<file path="config.mk">
export PLATFORM = asap7
export DESIGN_NAME = spi_alu_sequencer
export DESIGN_NICKNAME = d
export VERILOG_FILES = /design/src/rtl/spi_alu_pkg.sv /design/src/rtl/sat_counter.sv /design/src/rtl/spi_alu_sequencer.sv
export SDC_FILE = /design/constraint.sdc
export NUM_CORES = 1
export LEC_CHECK = 0
export ABC_AREA = 1
export BUFFER_PORTS_ARGS = -buffer_cell BUFx4_ASAP7_75t_R
export CAP_MARGIN = 5
export CORE_ASPECT_RATIO = 0.75
export CORE_MARGIN = 1.2
export CORE_UTILIZATION = 25
export CORNER = BC
export DETAILED_ROUTE_END_ITERATION = 12
export GPL_TIMING_DRIVEN = 0
export HOLD_SLACK_MARGIN = 5.0
export SYNTH_ARGS = -nofsm -noshare
export SYNTH_HDL_FRONTEND = slang
export SYNTH_SLANG_ARGS = --single-unit
export TNS_END_PERCENT = 5
</file>
<file path="constraint.sdc">
# times in ps, capacitances in fF
create_clock -name clk -period 700 [get_ports clk]
set_clock_uncertainty 20 [all_clocks]
set_input_delay 105 -clock clk [delete_from_list [all_inputs] [get_ports clk]]
set_output_delay 105 -clock clk [all_outputs]
set_load 2 [all_outputs]
</file>
<file path="src/rtl/spi_alu_pkg.sv">
// Shared types and constants for the SPI-driven ALU sequencer.
// The constants cover frame and operand widths, the sequencer state encoding and the default error word.
package spi_alu_pkg;

   localparam int unsigned FRAME_W = 64;
   localparam int unsigned OPND_W  = 32;

   localparam logic [FRAME_W-1:0] ERROR_PATTERN_DEFAULT = 64'hDEAD_DEAD_DEAD_DEAD;

   typedef enum logic [2:0] {
      IDLE,
      ISSUE,
      WAIT,
      HOLD,
      COMMIT
   } state_e;

   typedef enum logic {
      DONE_OK,
      DONE_TIMEOUT
   } done_e;

endpackage

</file>
<file path="src/rtl/sat_counter.sv">
// Up-counter that sticks at all-ones instead of wrapping.
// Reset is asynchronous and active high.
module sat_counter #(
   parameter int unsigned W = 8
) (
   input  logic         clk,
   input  logic         rst,
   input  logic         inc,
   output logic [W-1:0] count
);

   logic at_max;
   assign at_max = &count;

   always_ff @(posedge clk or posedge rst) begin
      if (rst) begin
         count <= '0;
      end else if (inc && !at_max) begin
         count <= count + 1'b1;
      end
   end

endmodule

</file>
<file path="src/rtl/spi_alu_sequencer.sv">
// Runs one ALU operation per received SPI frame, with a watchdog on the ALU handshake.
// The result is published only while chip select is idle, so a frame never sees a torn result.
module spi_alu_sequencer
   import spi_alu_pkg::*;
#(
   parameter int unsigned        TIMEOUT_CYCLES = 1024,
   parameter logic [FRAME_W-1:0] ERROR_PATTERN  = ERROR_PATTERN_DEFAULT,
   parameter int unsigned        DROP_W         = 8
) (
   input  logic               clk,
   input  logic               rst,
   input  logic               frame_valid,
   input  logic [OPND_W-1:0]  operand1,
   input  logic [OPND_W-1:0]  operand2,
   input  logic               spi_cs_n,
   output logic               alu_start,
   output logic [OPND_W-1:0]  alu_a,
   output logic [OPND_W-1:0]  alu_b,
   input  logic               alu_done,
   input  logic [FRAME_W-1:0] alu_result,
   output logic [FRAME_W-1:0] alu_results,
   output logic               busy,
   output logic               timeout_err,
   output logic [DROP_W-1:0]  drop_count
);

   localparam int unsigned     WD_W    = $clog2(TIMEOUT_CYCLES);
   localparam logic [WD_W-1:0] WD_LAST = WD_W'(TIMEOUT_CYCLES - 1);

   state_e             state;
   logic [WD_W-1:0]    watchdog;
   logic [FRAME_W-1:0] pending;
   done_e              done_flag;

   assign busy = (state != IDLE);

   sat_counter #(.W(DROP_W)) u_drop_count (
      .clk   (clk),
      .rst   (rst),
      .inc   (frame_valid && busy),
      .count (drop_count)
   );

   always_ff @(posedge clk or posedge rst) begin
      if (rst) begin
         state       <= IDLE;
         alu_start   <= 1'b0;
         alu_a       <= '0;
         alu_b       <= '0;
         alu_results <= '0;
         timeout_err <= 1'b0;
         watchdog    <= '0;
         pending     <= '0;
         done_flag   <= DONE_OK;
      end else begin
         // NOTE: non-blocking assignments, so each branch reads the values held before this edge.
         alu_start <= 1'b0;
         unique case (state)
            IDLE: begin
               if (frame_valid) begin
                  alu_a     <= operand1;
                  alu_b     <= operand2;
                  alu_start <= 1'b1;
                  state     <= ISSUE;
               end
            end
            ISSUE: begin
               watchdog <= '0;
               state    <= WAIT;
            end
            WAIT: begin
               // A completion arriving in the expiry cycle still counts as a success.
               if (alu_done) begin
                  pending   <= alu_result;
                  done_flag <= DONE_OK;
                  state     <= HOLD;
               end else if (watchdog == WD_LAST) begin
                  pending   <= ERROR_PATTERN;
                  done_flag <= DONE_TIMEOUT;
                  state     <= HOLD;
               end else begin
                  watchdog <= watchdog + 1'b1;
               end
            end
            HOLD: begin
               if (spi_cs_n) begin
                  state <= COMMIT;
               end
            end
            COMMIT: begin
               alu_results <= pending;
               timeout_err <= (done_flag == DONE_TIMEOUT);
               state       <= IDLE;
            end
            default: state <= IDLE;
         endcase
      end
   end

endmodule

</file>
# Word-level counts from Yosys, hierarchy flattened
# Cells that the tools add are included.
# totals
reg_bits	216
out_inout_bits	139
elab_cells	48
# classes
addsub	2
eq_ne	10
muxes	14
n_reduce_logical	12
# ops
cell	n
two-way mux 64 bit	2
two-way mux 10 bit	2
one-hot mux 10 bit (2 select lines)	1
two-way mux 3 bit	4
one-hot mux 3 bit (4 select lines)	1
adder 10 x 1 -> 10 bit (second input constant)	1
== test 10 bit (second input constant)	1
adder 8 x 1 -> 8 bit (second input constant)	1
!= test 2 bit (second input constant)	4
AND reduction 8 bit	1
== test 3 x 2 -> 1 bit (second input constant)	2
AND reduction 3 bit	2
two-way mux 1 bit	4
AND reduction 2 bit	2
nonzero test 2 bit	2
== test 3 x 1 -> 1 bit (second input constant)	1
== test 3 bit (second input constant)	1
logical NOT 3 bit	1
!= test 3 bit (second input constant)	1
nonzero test 3 bit	1
logical AND 1 bit	2
logical NOT 1 bit	1

# Depth between registers and ports, before layout
# Gate-level depths: netlist of run 1.
# logic_depth
ltp_word	4
mapped_depth	8

# Cells and area by module
# From an unflattened synthesis of run 1, not the netlist that was laid out.
# unflattened
hier_cells	963
area_unflattened_um2	141.207
# by_module_without_submodules
module	n_inst	cells_per_inst	area_per_inst_um2
spi_alu_sequencer	1	912	133.844
sat_counter	1	51	7.363

# Worst setup path before layout of run 1
# OpenSTA, ideal clock, no wires.
# synth_path
kind	register to output
start	register state[0]
end	output busy
arrival_ps	99.9
path_slack_ps	475.1
stages_incl_launch_ff	4
n_path_buf	0
path_cell_list	DFFASRHQNx1 NAND2x1 NOR2x1 INVx1
# synth_via
elab_chain_len	1
# synth_lines
element	line_no	source
start: declaration	spi_alu_sequencer.sv:30	state_e state;
start signal: assignment	spi_alu_sequencer.sv:46	state <= IDLE;
start signal: assignment	spi_alu_sequencer.sv:64	state <= ISSUE;
start signal: assignment	spi_alu_sequencer.sv:69	state <= WAIT;
nonzero test 3 bit	spi_alu_sequencer.sv:35	assign busy = (state != IDLE);
end: declaration	spi_alu_sequencer.sv:22	output logic busy,
# Every way passes these cells.

# Worst setup path after layout of run 1
# Ends and elaborated chain as after synthesis.

==> results.yml, run 1 <==
run_status:
  status: "complete, no violations"
sta:
  clock.fmax_mhz: 3136
  drv_slew: 0
  period_share: 0.4556
  tightest_slew_ps: 132.0
  rsz0062_at_grt: "false"
  finalHoldViolCount: 0
  min_period_ps: 318.9
  slew_headroom: 0.5874
  setup_violations: 0
  fin_tns_setup_ps: 0
  setup_slack_ps: 381.1
power_and_ir_drop:
  power_per_cell_area_nw_per_um2: 12360
  p_sw_frac: 0.3626
  p_seq_frac: 0.378
  internal_power_w: 0.001500
  p_total_w: 0.002353
  p_switching_w: 0.0008531
  ir_drop_mv: 3.701
  p_comb_frac: 0.457
  clkPwrFrac: 0.165
  power_leakage_nw: 87.08
placement:
  io_buffers: 271
  gp_congestion: 0.5448
  hpwl_mm: 2.705
  dpl-instance-area_um2: 184.1
  place_ws_ps: 423.2
  dp_cells: 1634
global_route:
  grt_use_m3: 0.1128
  grt_max_degree: 57
  track_usage: 0.06130
  grt_busiest_layer: "M2"
  m4_usage: 0.02838
  grt_first_pass_wirelength_mm: 5.409
  gr-usage-m2: 0.1385
  grt_pass1_vias: 9640
  grt.overflow.total: 0
critical_path:
  crit_family: "flip-flops"
  critPathSlowestCell: "DFFASRHQNx1"
  critPathCaptureType: "output pin"
  max_stage_delay_ps: 52
  crit_chain: "NAND2x1 > NOR2x1 > INVx1 > BUFx4"
  arrival_ps: 194
  cp-start-kind: "register"
  critPathMaxFanout: 5
  criticalPathCategory: "register to output pin"
  critical_path_buf_inv_count: 2
  crit_required_ps: 575
logic_synthesis:
  ys_seq_elements: 216
  yosysWarnings: 1
  synth_seq_area_share: 0.5840
  synth_cell_types: 19
  syn-mean-instance-area_um2: 0.1467
  netlist_area_um2: 140.2
  syn_inst: 956
final_layout:
  fin_area_um2: 190.4
  fin_cells: 1658
  area_growth_pct: 35.78
  antenna_cells: 0
  drive_gt1_frac: 0.2558
  final_cell_mix: "BUFx4, INVx1, DFFASRHQNx1, TIEHIx1, AO21x1"
  mostFrequentLayoutCell: "BUFx4"
  final_nets: 1595
floorplan:
  core-area_um2: 552.2
  ios: 272
  dieArea_um2: 681.5
  rows: 75
  die_w_um: 29.75
  die_h_um: 22.91
  start_util: 0.2539
clock_tree:
  cts_buffers: 14
  clock_path_buffers: 3
  worstSkewPairLatency_ps: 65
  cts_sinks: 216
  cts_resized: 0
  cts_hold_buffers: 0
  tritoncts: "built"
  htreeDepth: 1
  cts-root-buf: "BUFx8"
  clk_pin_slew_ps: 15
  cts_setup_buffers: 0
worst_hold_path:
  hold_path_class: "register to register"
run:
  max_cap_violations: 0
routing:
  initialDrtViolationCount: 183
  vias_per_cell: 5.987
  drtAntennaViolNets: 0
  wl_mm: 3.522
  route.detailed.drc: 0
  first_pass_iters: 4
  vias: 9926
  avgRoutedWirePerCell_um: 2.124
==> area by class of cell <==
cell class,instances,area (um^2)
Buffer,53,4.170
Clock buffer,19,5.132
Clock inverter,5,1.181
Fill cell,2683,361.8
Inverter,228,10.05
Multi-Input combinational cell,458,44.10
Sequential cell,216,81.88
Tap cell,188,5.482
Tie cell,216,9.448
Timing Repair Buffer,275,28.94
==> path summary, 6_finish.rpt <==
kind,from,endpoint,slack (ps),depth (start not counted)
setup / recovery,state[0]$_DFFE_PP0P_,busy,381,4
hold / removal,pending[2]$_DFFE_PP0P_,pending[2]$_DFFE_PP0P_,20,1
setup reg to reg,watchdog[0]$_DFFE_PP0P_,pending[40]$_DFFE_PP0P_,474,7
hold reg to reg,pending[2]$_DFFE_PP0P_,pending[2]$_DFFE_PP0P_,20,1
max in group asynchronous,rst,alu_results[51]$_DFFE_PP0P_,448,5
min in group asynchronous,rst,alu_results[0]$_DFFE_PP0P_,38,2
==> registers in the layout, summed over array words and instances (netlist names) <==
signal	count
timeout_err	1
u_drop_count.count	8
state	3
alu_b	32
alu_start	1
watchdog	10
alu_a	32
pending	64
alu_results	64
done_flag	1
==> kinds of logic after synthesis <==
logic type,after synthesis,synth area share
buf+inv,281,0.1012
simple gates,230,0.1462
compound gates,223,0.1626
flops,216,0.5840
xor+xnor,5,0.005719
other cells,1,0.0003119
==> worst register-to-register path, stage delays in order (launching register included) <==
cell	delay (ps)
DFFASRHQNx1	55
NOR2x2	21
NAND2x2	20
NOR3x1	13
OAI21x1	14
BUFx3	26
BUFx3	27
AO21x1	16
==> stage by stage <==
stage / hold WS [ps] / util
after global placement: 19.71 / 0.3310
after detailed placement: 20.02 / 0.3333
after CTS: 20.22 / 0.3448
after floorplan: 18.79 / -
after global routing: 20.68 / 0.3448
final: 19.85 / 0.3448
==> routing by layer <==
metal	vias up	routed length, um
M7	-	0
M6	0	0
M5	0	233
M4	180	355
M3	528	1543
M2	5469	1389
M1	3749	-
==> synthesized netlist by cell type <==
| cell type | n | area, um^2 |
|---|---|---|
| INVx1 | 225 | 9.842 |
| DFFASRHQNx1 | 216 | 81.88 |
| AO21x1 | 153 | 13.38 |
| NOR2x1 | 102 | 8.923 |
| AND3x1 | 92 | 8.048 |
| AOI22x1 | 44 | 6.415 |
| BUFx2 | 32 | 2.333 |
| BUFx3 | 21 | 1.837 |
| NAND2x1 | 21 | 1.837 |
| AOI21x1 | 18 | 2.100 |
| AND2x2 | 9 | 0.7873 |
| OAI21x1 | 6 | 0.6998 |
| XOR2x2 | 5 | 0.8019 |
| INVx2 | 3 | 0.1750 |
| NAND2x2 | 2 | 0.2916 |
| NOR2x2 | 2 | 0.2916 |
| NOR3x1 | 2 | 0.3208 |
| OA21x2 | 2 | 0.2041 |
| TIEHIx1 | 1 | 0.04374 |
==> power by group through the flow <==
stage          Clock [W]  Sequential [W]  Combinational [W]
4_1_cts         0.000398        0.000891            0.00109
3_5_place_dp           0        0.000901            0.00109
2_1_floorplan          0        0.000898           0.000726
5_1_grt         0.000411        0.000900            0.00113
6_report        0.000389        0.000889            0.00108
3_3_place_gp           0        0.000911            0.00107
Power figures use the tool's default switching activity.
==> inputs of run 2 (changes only) <==
==> constraint.sdc (replaced) <==
# times in ps, capacitances in fF
create_clock -name clk -period 265 [get_ports clk]
set_clock_uncertainty 20 [all_clocks]
set_input_delay 39.75 -clock clk [delete_from_list [all_inputs] [get_ports clk]]
set_output_delay 39.75 -clock clk [all_outputs]
set_load 2 [all_outputs]
==> run 2 against run 1 <==
Against the previous run:
- non-clock buffer count grew 401
- setup slack lost 370 ps
- cell area grew 15%
- sequential share of layout area shrank 5.6 points
- sequential cell count is the same
- first-iteration DRC count shrank 14%
- power grew to 2.7 times the previous value
- count of clock-buffer cells in the layout grew 1
- routed wire length grew 6.4%
- critical path depth is the same
==> results.yml, run 2 (synthesis gave the netlist of run 1 again) <==
clock_tree:
  cts_setup_buffers: 0
  htreeDepth: 1
  cts_sinks: 216
  clk_pin_slew_ps: 16
  cts_buffers: 14
  tritoncts: "built"
  clock_path_buffers: 3
  cts-root-buf: "BUFx8"
  worstSkewPairLatency_ps: 63
final_layout:
  n_fill_cell: 2651
  drive_gt1_frac: 0.4155
  area_growth_pct: 56.02
  final_cell_mix: "BUFx2, BUFx4, INVx1, DFFASRHQNx1, TIEHIx1"
  fin_cells: 2058
  final_nets: 1996
  fin_area_um2: 218.8
  reg_top3: "alu_results x64, pending x64"
  antenna_cells: 0
  mostFrequentLayoutCell: "BUFx2"
routing:
  vias_per_cell: 5.702
  drtAntennaViolNets: 0
  wl_mm: 3.748
  route.detailed.drc: 0
  first_pass_iters: 4
  vias: 11740
  initialDrtViolationCount: 158
  avgRoutedWirePerCell_um: 1.821
placement:
  io_buffers: 271
  gp_congestion: 0.5383
  dpl-instance-area_um2: 183.8
  hpwl_mm: 2.706
  dp_cells: 1633
sta:
  tightest_slew_ps: 147.3
  clock.fmax_mhz: 4016
  min_period_ps: 249.0
  setup_violations: 0
  period_share: 0.9397
  finalHoldViolCount: 0
  rsz0062_at_grt: "false"
  drv_slew: 0
  slew_headroom: 0.5398
critical_path:
  critPathMaxFanout: 5
  critPathCaptureType: "output pin"
  arrival_ps: 189
  cp-start-kind: "register"
  crit_required_ps: 205
  criticalPathCategory: "register to output pin"
global_route:
  grt_max_degree: 75
  track_usage: 0.06581
  grt_pass1_vias: 11280
  grt_first_pass_wirelength_mm: 5.891
  grt.overflow.total: 0
power_and_ir_drop:
  ir_drop_mv: 9.498
  clkPwrFrac: 0.158
  power_leakage_nw: 105.8
  internal_power_w: 0.004161
  p_seq_frac: 0.363
  p_sw_frac: 0.3567
  p_comb_frac: 0.479
  power_per_cell_area_nw_per_um2: 29570
  p_switching_w: 0.002308
floorplan:
  start_util: 0.2539
  die_h_um: 22.91
  rows: 75
  core-area_um2: 552.2
  dieArea_um2: 681.5
  ios: 272
  die_w_um: 29.75
run:
  max_cap_violations: 0
worst_hold_path:
  hold_path_class: "primary input to register"
run_status:
  status: "complete, no violations"
run 2: cell types whose count changed in the layout (fill, tap and decap cells not counted):
cell,before,now
BUFx12,1,2
BUFx16f,16,15
BUFx2,32,434
CKINVDCx5p33,1,0
CKINVDCx6p67,2,0
INVx4,1,0
INVx5,0,2
NOR2x1,102,101
NOR2x2,2,3
run 2: per-stage QoR:
stage / total power, W / utilization / hold slack (ps) / setup WS (ps) / TNS [ps]
floorplan: 0.004277 / - / 18.79 / 5.081 / 0
global placement: 0.005233 / 0.3310 / 19.74 / -96.32 / -16895
detailed placement: 0.005246 / 0.3328 / 20.02 / 43.05 / 0
CTS: 0.006480 / 0.3869 / -19.27 / 6.471 / 0
global route: 0.006720 / 0.3961 / 5.284 / 5.410 / 0
finish: 0.006469 / 0.3961 / 7.375 / 15.97 / 0
run 2: worst max-delay path: stages, from the launching register on:
cell and delay [ps]:
DFFASRHQNx1 52, NAND2x1 23, NOR2x2 15, INVx1 13, BUFx4 22
run 2: per-layer routing:
metal	vias to the layer above	wire length, um	track usage
M1	4550	-	-
M2	6328	1408	0.1446
M3	668	1752	0.1294
M4	189	396	0.02966
M5	0	191	0.01939
M6	0	0	0
M7	-	0	0
run 2: worst paths after layout:
path                            slack (ps)                    start  cells after the start                       to
worst max-delay path                    16     state[0]$_DFFE_PP0P_                      4                     busy
worst min-delay path                     7           alu_result[44]                      6  pending[44]$_DFFE_PP0P_
worst max register to register          29     state[1]$_DFFE_PP0P_                      7  pending[10]$_DFFE_PP0P_
worst min register to register          20  pending[25]$_DFFE_PP0P_                      1  pending[25]$_DFFE_PP0P_
max in group asynchronous              110                      rst                      7  pending[59]$_DFFE_PP0P_
min in group asynchronous               13                      rst                      6    alu_a[20]$_DFFE_PP0P_
run 2: power by group through the flow:
stage          Clock (W)  Sequential [W]  Combinational, W
4_1_cts          0.00104         0.00235           0.00309
2_1_floorplan          0         0.00236           0.00192
5_1_grt          0.00108         0.00238           0.00327
3_5_place_dp           0         0.00238           0.00287
3_3_place_gp           0         0.00239           0.00284
6_report         0.00102         0.00235           0.00310
run 2: layout make-up:
class                   instances  area [um^2]  share of cell area
plain buffers                  53        4.170             0.01906
multi-input cells             458        44.16              0.2019
inverters                     228        10.07             0.04605
well taps                     188        5.482             0.02506
clock buffers                  20        5.365             0.02453
repair buffers                676        57.93              0.2648
tie cells                     216        9.448             0.04319
clock inverters                 3       0.2479            0.001133
flip-flops and latches        216        81.88              0.3743
run 2: what timing repair did:
action	CTS	global route
gates resized for setup	0	1
endpoints found under the hold margin	216	29
hold buffers	333	69
setup endpoints to repair	0	1
==> inputs of run 3 (changes only) <==
--- a/config.mk
+++ b/config.mk
@@ -15,6 +15,7 @@
 export DETAILED_ROUTE_END_ITERATION = 12
 export GPL_TIMING_DRIVEN = 0
 export HOLD_SLACK_MARGIN = 5.0
+export SETUP_SLACK_MARGIN = 50.0
 export SYNTH_ARGS = -nofsm -noshare
 export SYNTH_HDL_FRONTEND = slang
 export SYNTH_SLANG_ARGS = --single-unit
==> run 3 against run 2 <==
Against the previous run:
- worst hold slack got worse by 0.76 ps
- utilization decreased by 0.45 points
- via count decreased by 0.43%
- die area unchanged
- sequential power about the same
- largest power group unchanged
==> results.yml, run 3 (synthesis gave the netlist of run 1 again) <==
global_route:
  track_usage: 0.06584
  grt_pass1_vias: 11280
  grt_max_degree: 85
  grt_first_pass_wirelength_mm: 5.901
  grt.overflow.total: 0
clock_tree:
  htreeDepth: 1
  tritoncts: "built"
  worstSkewPairLatency_ps: 65
  cts-root-buf: "BUFx8"
  cts_sinks: 216
  clk_pin_slew_ps: 16
  clock_path_buffers: 3
  cts_buffers: 14
placement:
  io_buffers: 271
  hpwl_mm: 2.661
  dp_cells: 1632
  dpl-instance-area_um2: 183.5
  gp_congestion: 0.5458
critical_path:
  critPathCaptureType: "output pin"
  cp-start-kind: "register"
  regToRegSetupSlack_ps: 43
  criticalPathCategory: "register to output pin"
  timing.rr.start: "state[1]$_DFFE_PP0P_"
  critPathMaxFanout: 2
  r2r_cells: 7
  r2r-end: "pending[63]$_DFFE_PP0P_"
  max_stage_delay_ps: 45
  crit_required_ps: 205
  arrival_ps: 163
  crit_chain: "NAND2x1 > NOR2x2 > INVx2 > BUFx6f"
  critical_path_buf_inv_count: 2
  crit_family: "flip-flops"
  critPathSlowestCell: "DFFASRHQNx1"
power_and_ir_drop:
  p_switching_w: 0.002309
  ir_drop_mv: 10.72
  p_sw_frac: 0.3607
  p_total_w: 0.006401
  p_seq_frac: 0.366
  internal_power_w: 0.004092
  p_comb_frac: 0.478
  power_per_cell_area_nw_per_um2: 29600
  clkPwrFrac: 0.156
  power_leakage_nw: 103.0
final_layout:
  area_growth_pct: 54.24
  reg_top3: "alu_results x64, pending x64"
  fin_cells: 2016
  antenna_cells: 0
  final_cell_mix: "BUFx2, BUFx4, INVx1, DFFASRHQNx1, TIEHIx1"
  final_nets: 1955
  mostFrequentLayoutCell: "BUFx2"
  fin_area_um2: 216.3
  drive_gt1_frac: 0.4037
routing:
  initialDrtViolationCount: 211
  wl_m3_mm: 1.788
  drtAntennaViolNets: 0
  wl_m4_um: 374
  vias: 11690
  wl_mm: 3.791
  wl_m2_mm: 1.431
  highest_layer: "M5"
  avgRoutedWirePerCell_um: 1.880
  vias_per_cell: 5.796
  first_pass_iters: 4
  route.detailed.drc: 0
floorplan:
  rows: 75
  start_util: 0.2539
  dieArea_um2: 681.5
  die_w_um: 29.75
  core-area_um2: 552.2
  ios: 272
  die_h_um: 22.91
worst_hold_path:
  hold_path_class: "primary input to register"
  hold_path_end: "pending[10]$_DFFE_PP0P_"
  hold_start: "alu_result[10]"
  hold_path_depth: 6
sta:
  finalHoldViolCount: 0
  clock.fmax_mhz: 4497
  tightest_slew_ps: 263.7
  rsz0062_at_grt: "true"
  drv_slew: 0
  slew_headroom: 0.1760
  setup_violations: 0
  min_period_ps: 222.4
  period_share: 0.8392
run_status:
  status: "complete, no violations"
run:
  max_cap_violations: 0
-- run 3: timing repair --
action	CTS	global route
endpoints found under the setup margin	123	122
hold buffers	333	20
hold endpoints to repair	207	20
resized for setup	10	5
pin swaps	4	2
setup buffers	6	3
-- run 3: final cells by class --
cell class	count	area, um^2
flip-flops and latches	216	81.88
plain buffers	53	4.418
clock buffers	19	5.030
clock inverters	3	0.8019
multi-input cells	458	44.18
fillers	2599	336.0
repair buffers	635	54.92
well taps	188	5.482
tie cells	216	9.448
inverters	228	10.10
-- run 3: worst reg2reg max path: stages (launching register included) --
cell and delay, ps:
DFFASRHQNx1 46, BUFx3 18, INVx1 10, AND3x2 28, OAI21x1 15, BUFx6f 21
BUFx3 28, AOI22x1 19
-- run 3: through the flow --
| step | setup TNS [ps] | setup slack (ps) | utilization | hold slack [ps] |
|---|---|---|---|---|
| 2_1_floorplan | 0 | 60.93 | - | 18.79 |
| 3_3_place_gp | -273.2 | -8.488 | 0.3310 | 19.65 |
| 3_5_place_dp | 0 | 43.31 | 0.3322 | 20.03 |
| 4_1_cts | 0 | 39.39 | 0.3882 | 2.771 |
| 5_1_grt | 0 | 35.47 | 0.3916 | 5.008 |
| 6_report | 0 | 42.61 | 0.3916 | 6.610 |
-- run 3: worst max path at each step --
stage | start | endpoint | slack, ps | depth (start not counted)
6_report | state[0]$_DFFE_PP0P_ | busy | 43 | 4
5_1_grt | state[0]$_DFFE_PP0P_ | busy | 35 | 4
4_1_cts | state[1]$_DFFE_PP0P_ | busy | 39 | 4
3_5_place_dp | watchdog[0]$_DFFE_PP0P_ | pending[45]$_DFFE_PP0P_ | 43 | 7
3_3_place_gp | rst | alu_results[48]$_DFFE_PP0P_ | -8 | 2
2_1_floorplan | watchdog[0]$_DFFE_PP0P_ | pending[17]$_DFFE_PP0P_ | 61 | 7
-- run 3: per-layer routing --
layer | track usage | vias to the layer above
M1 | - | 4467
M2 | 0.1473 | 6347
M3 | 0.1308 | 687
M4 | 0.02509 | 184
M5 | 0.01950 | 0
M6 | 0 | 0
M7 | 0 | -
-- run 3: power by group through the flow --
stage	clock (W)	combinational (W)	sequential [W]
after floorplan	0	0.00192	0.00235
after global placement	0	0.00284	0.00238
after detailed placement	0	0.00286	0.00238
after CTS	0.00102	0.00304	0.00235
after global routing	0.00105	0.00322	0.00237
final	0.000997	0.00306	0.00235
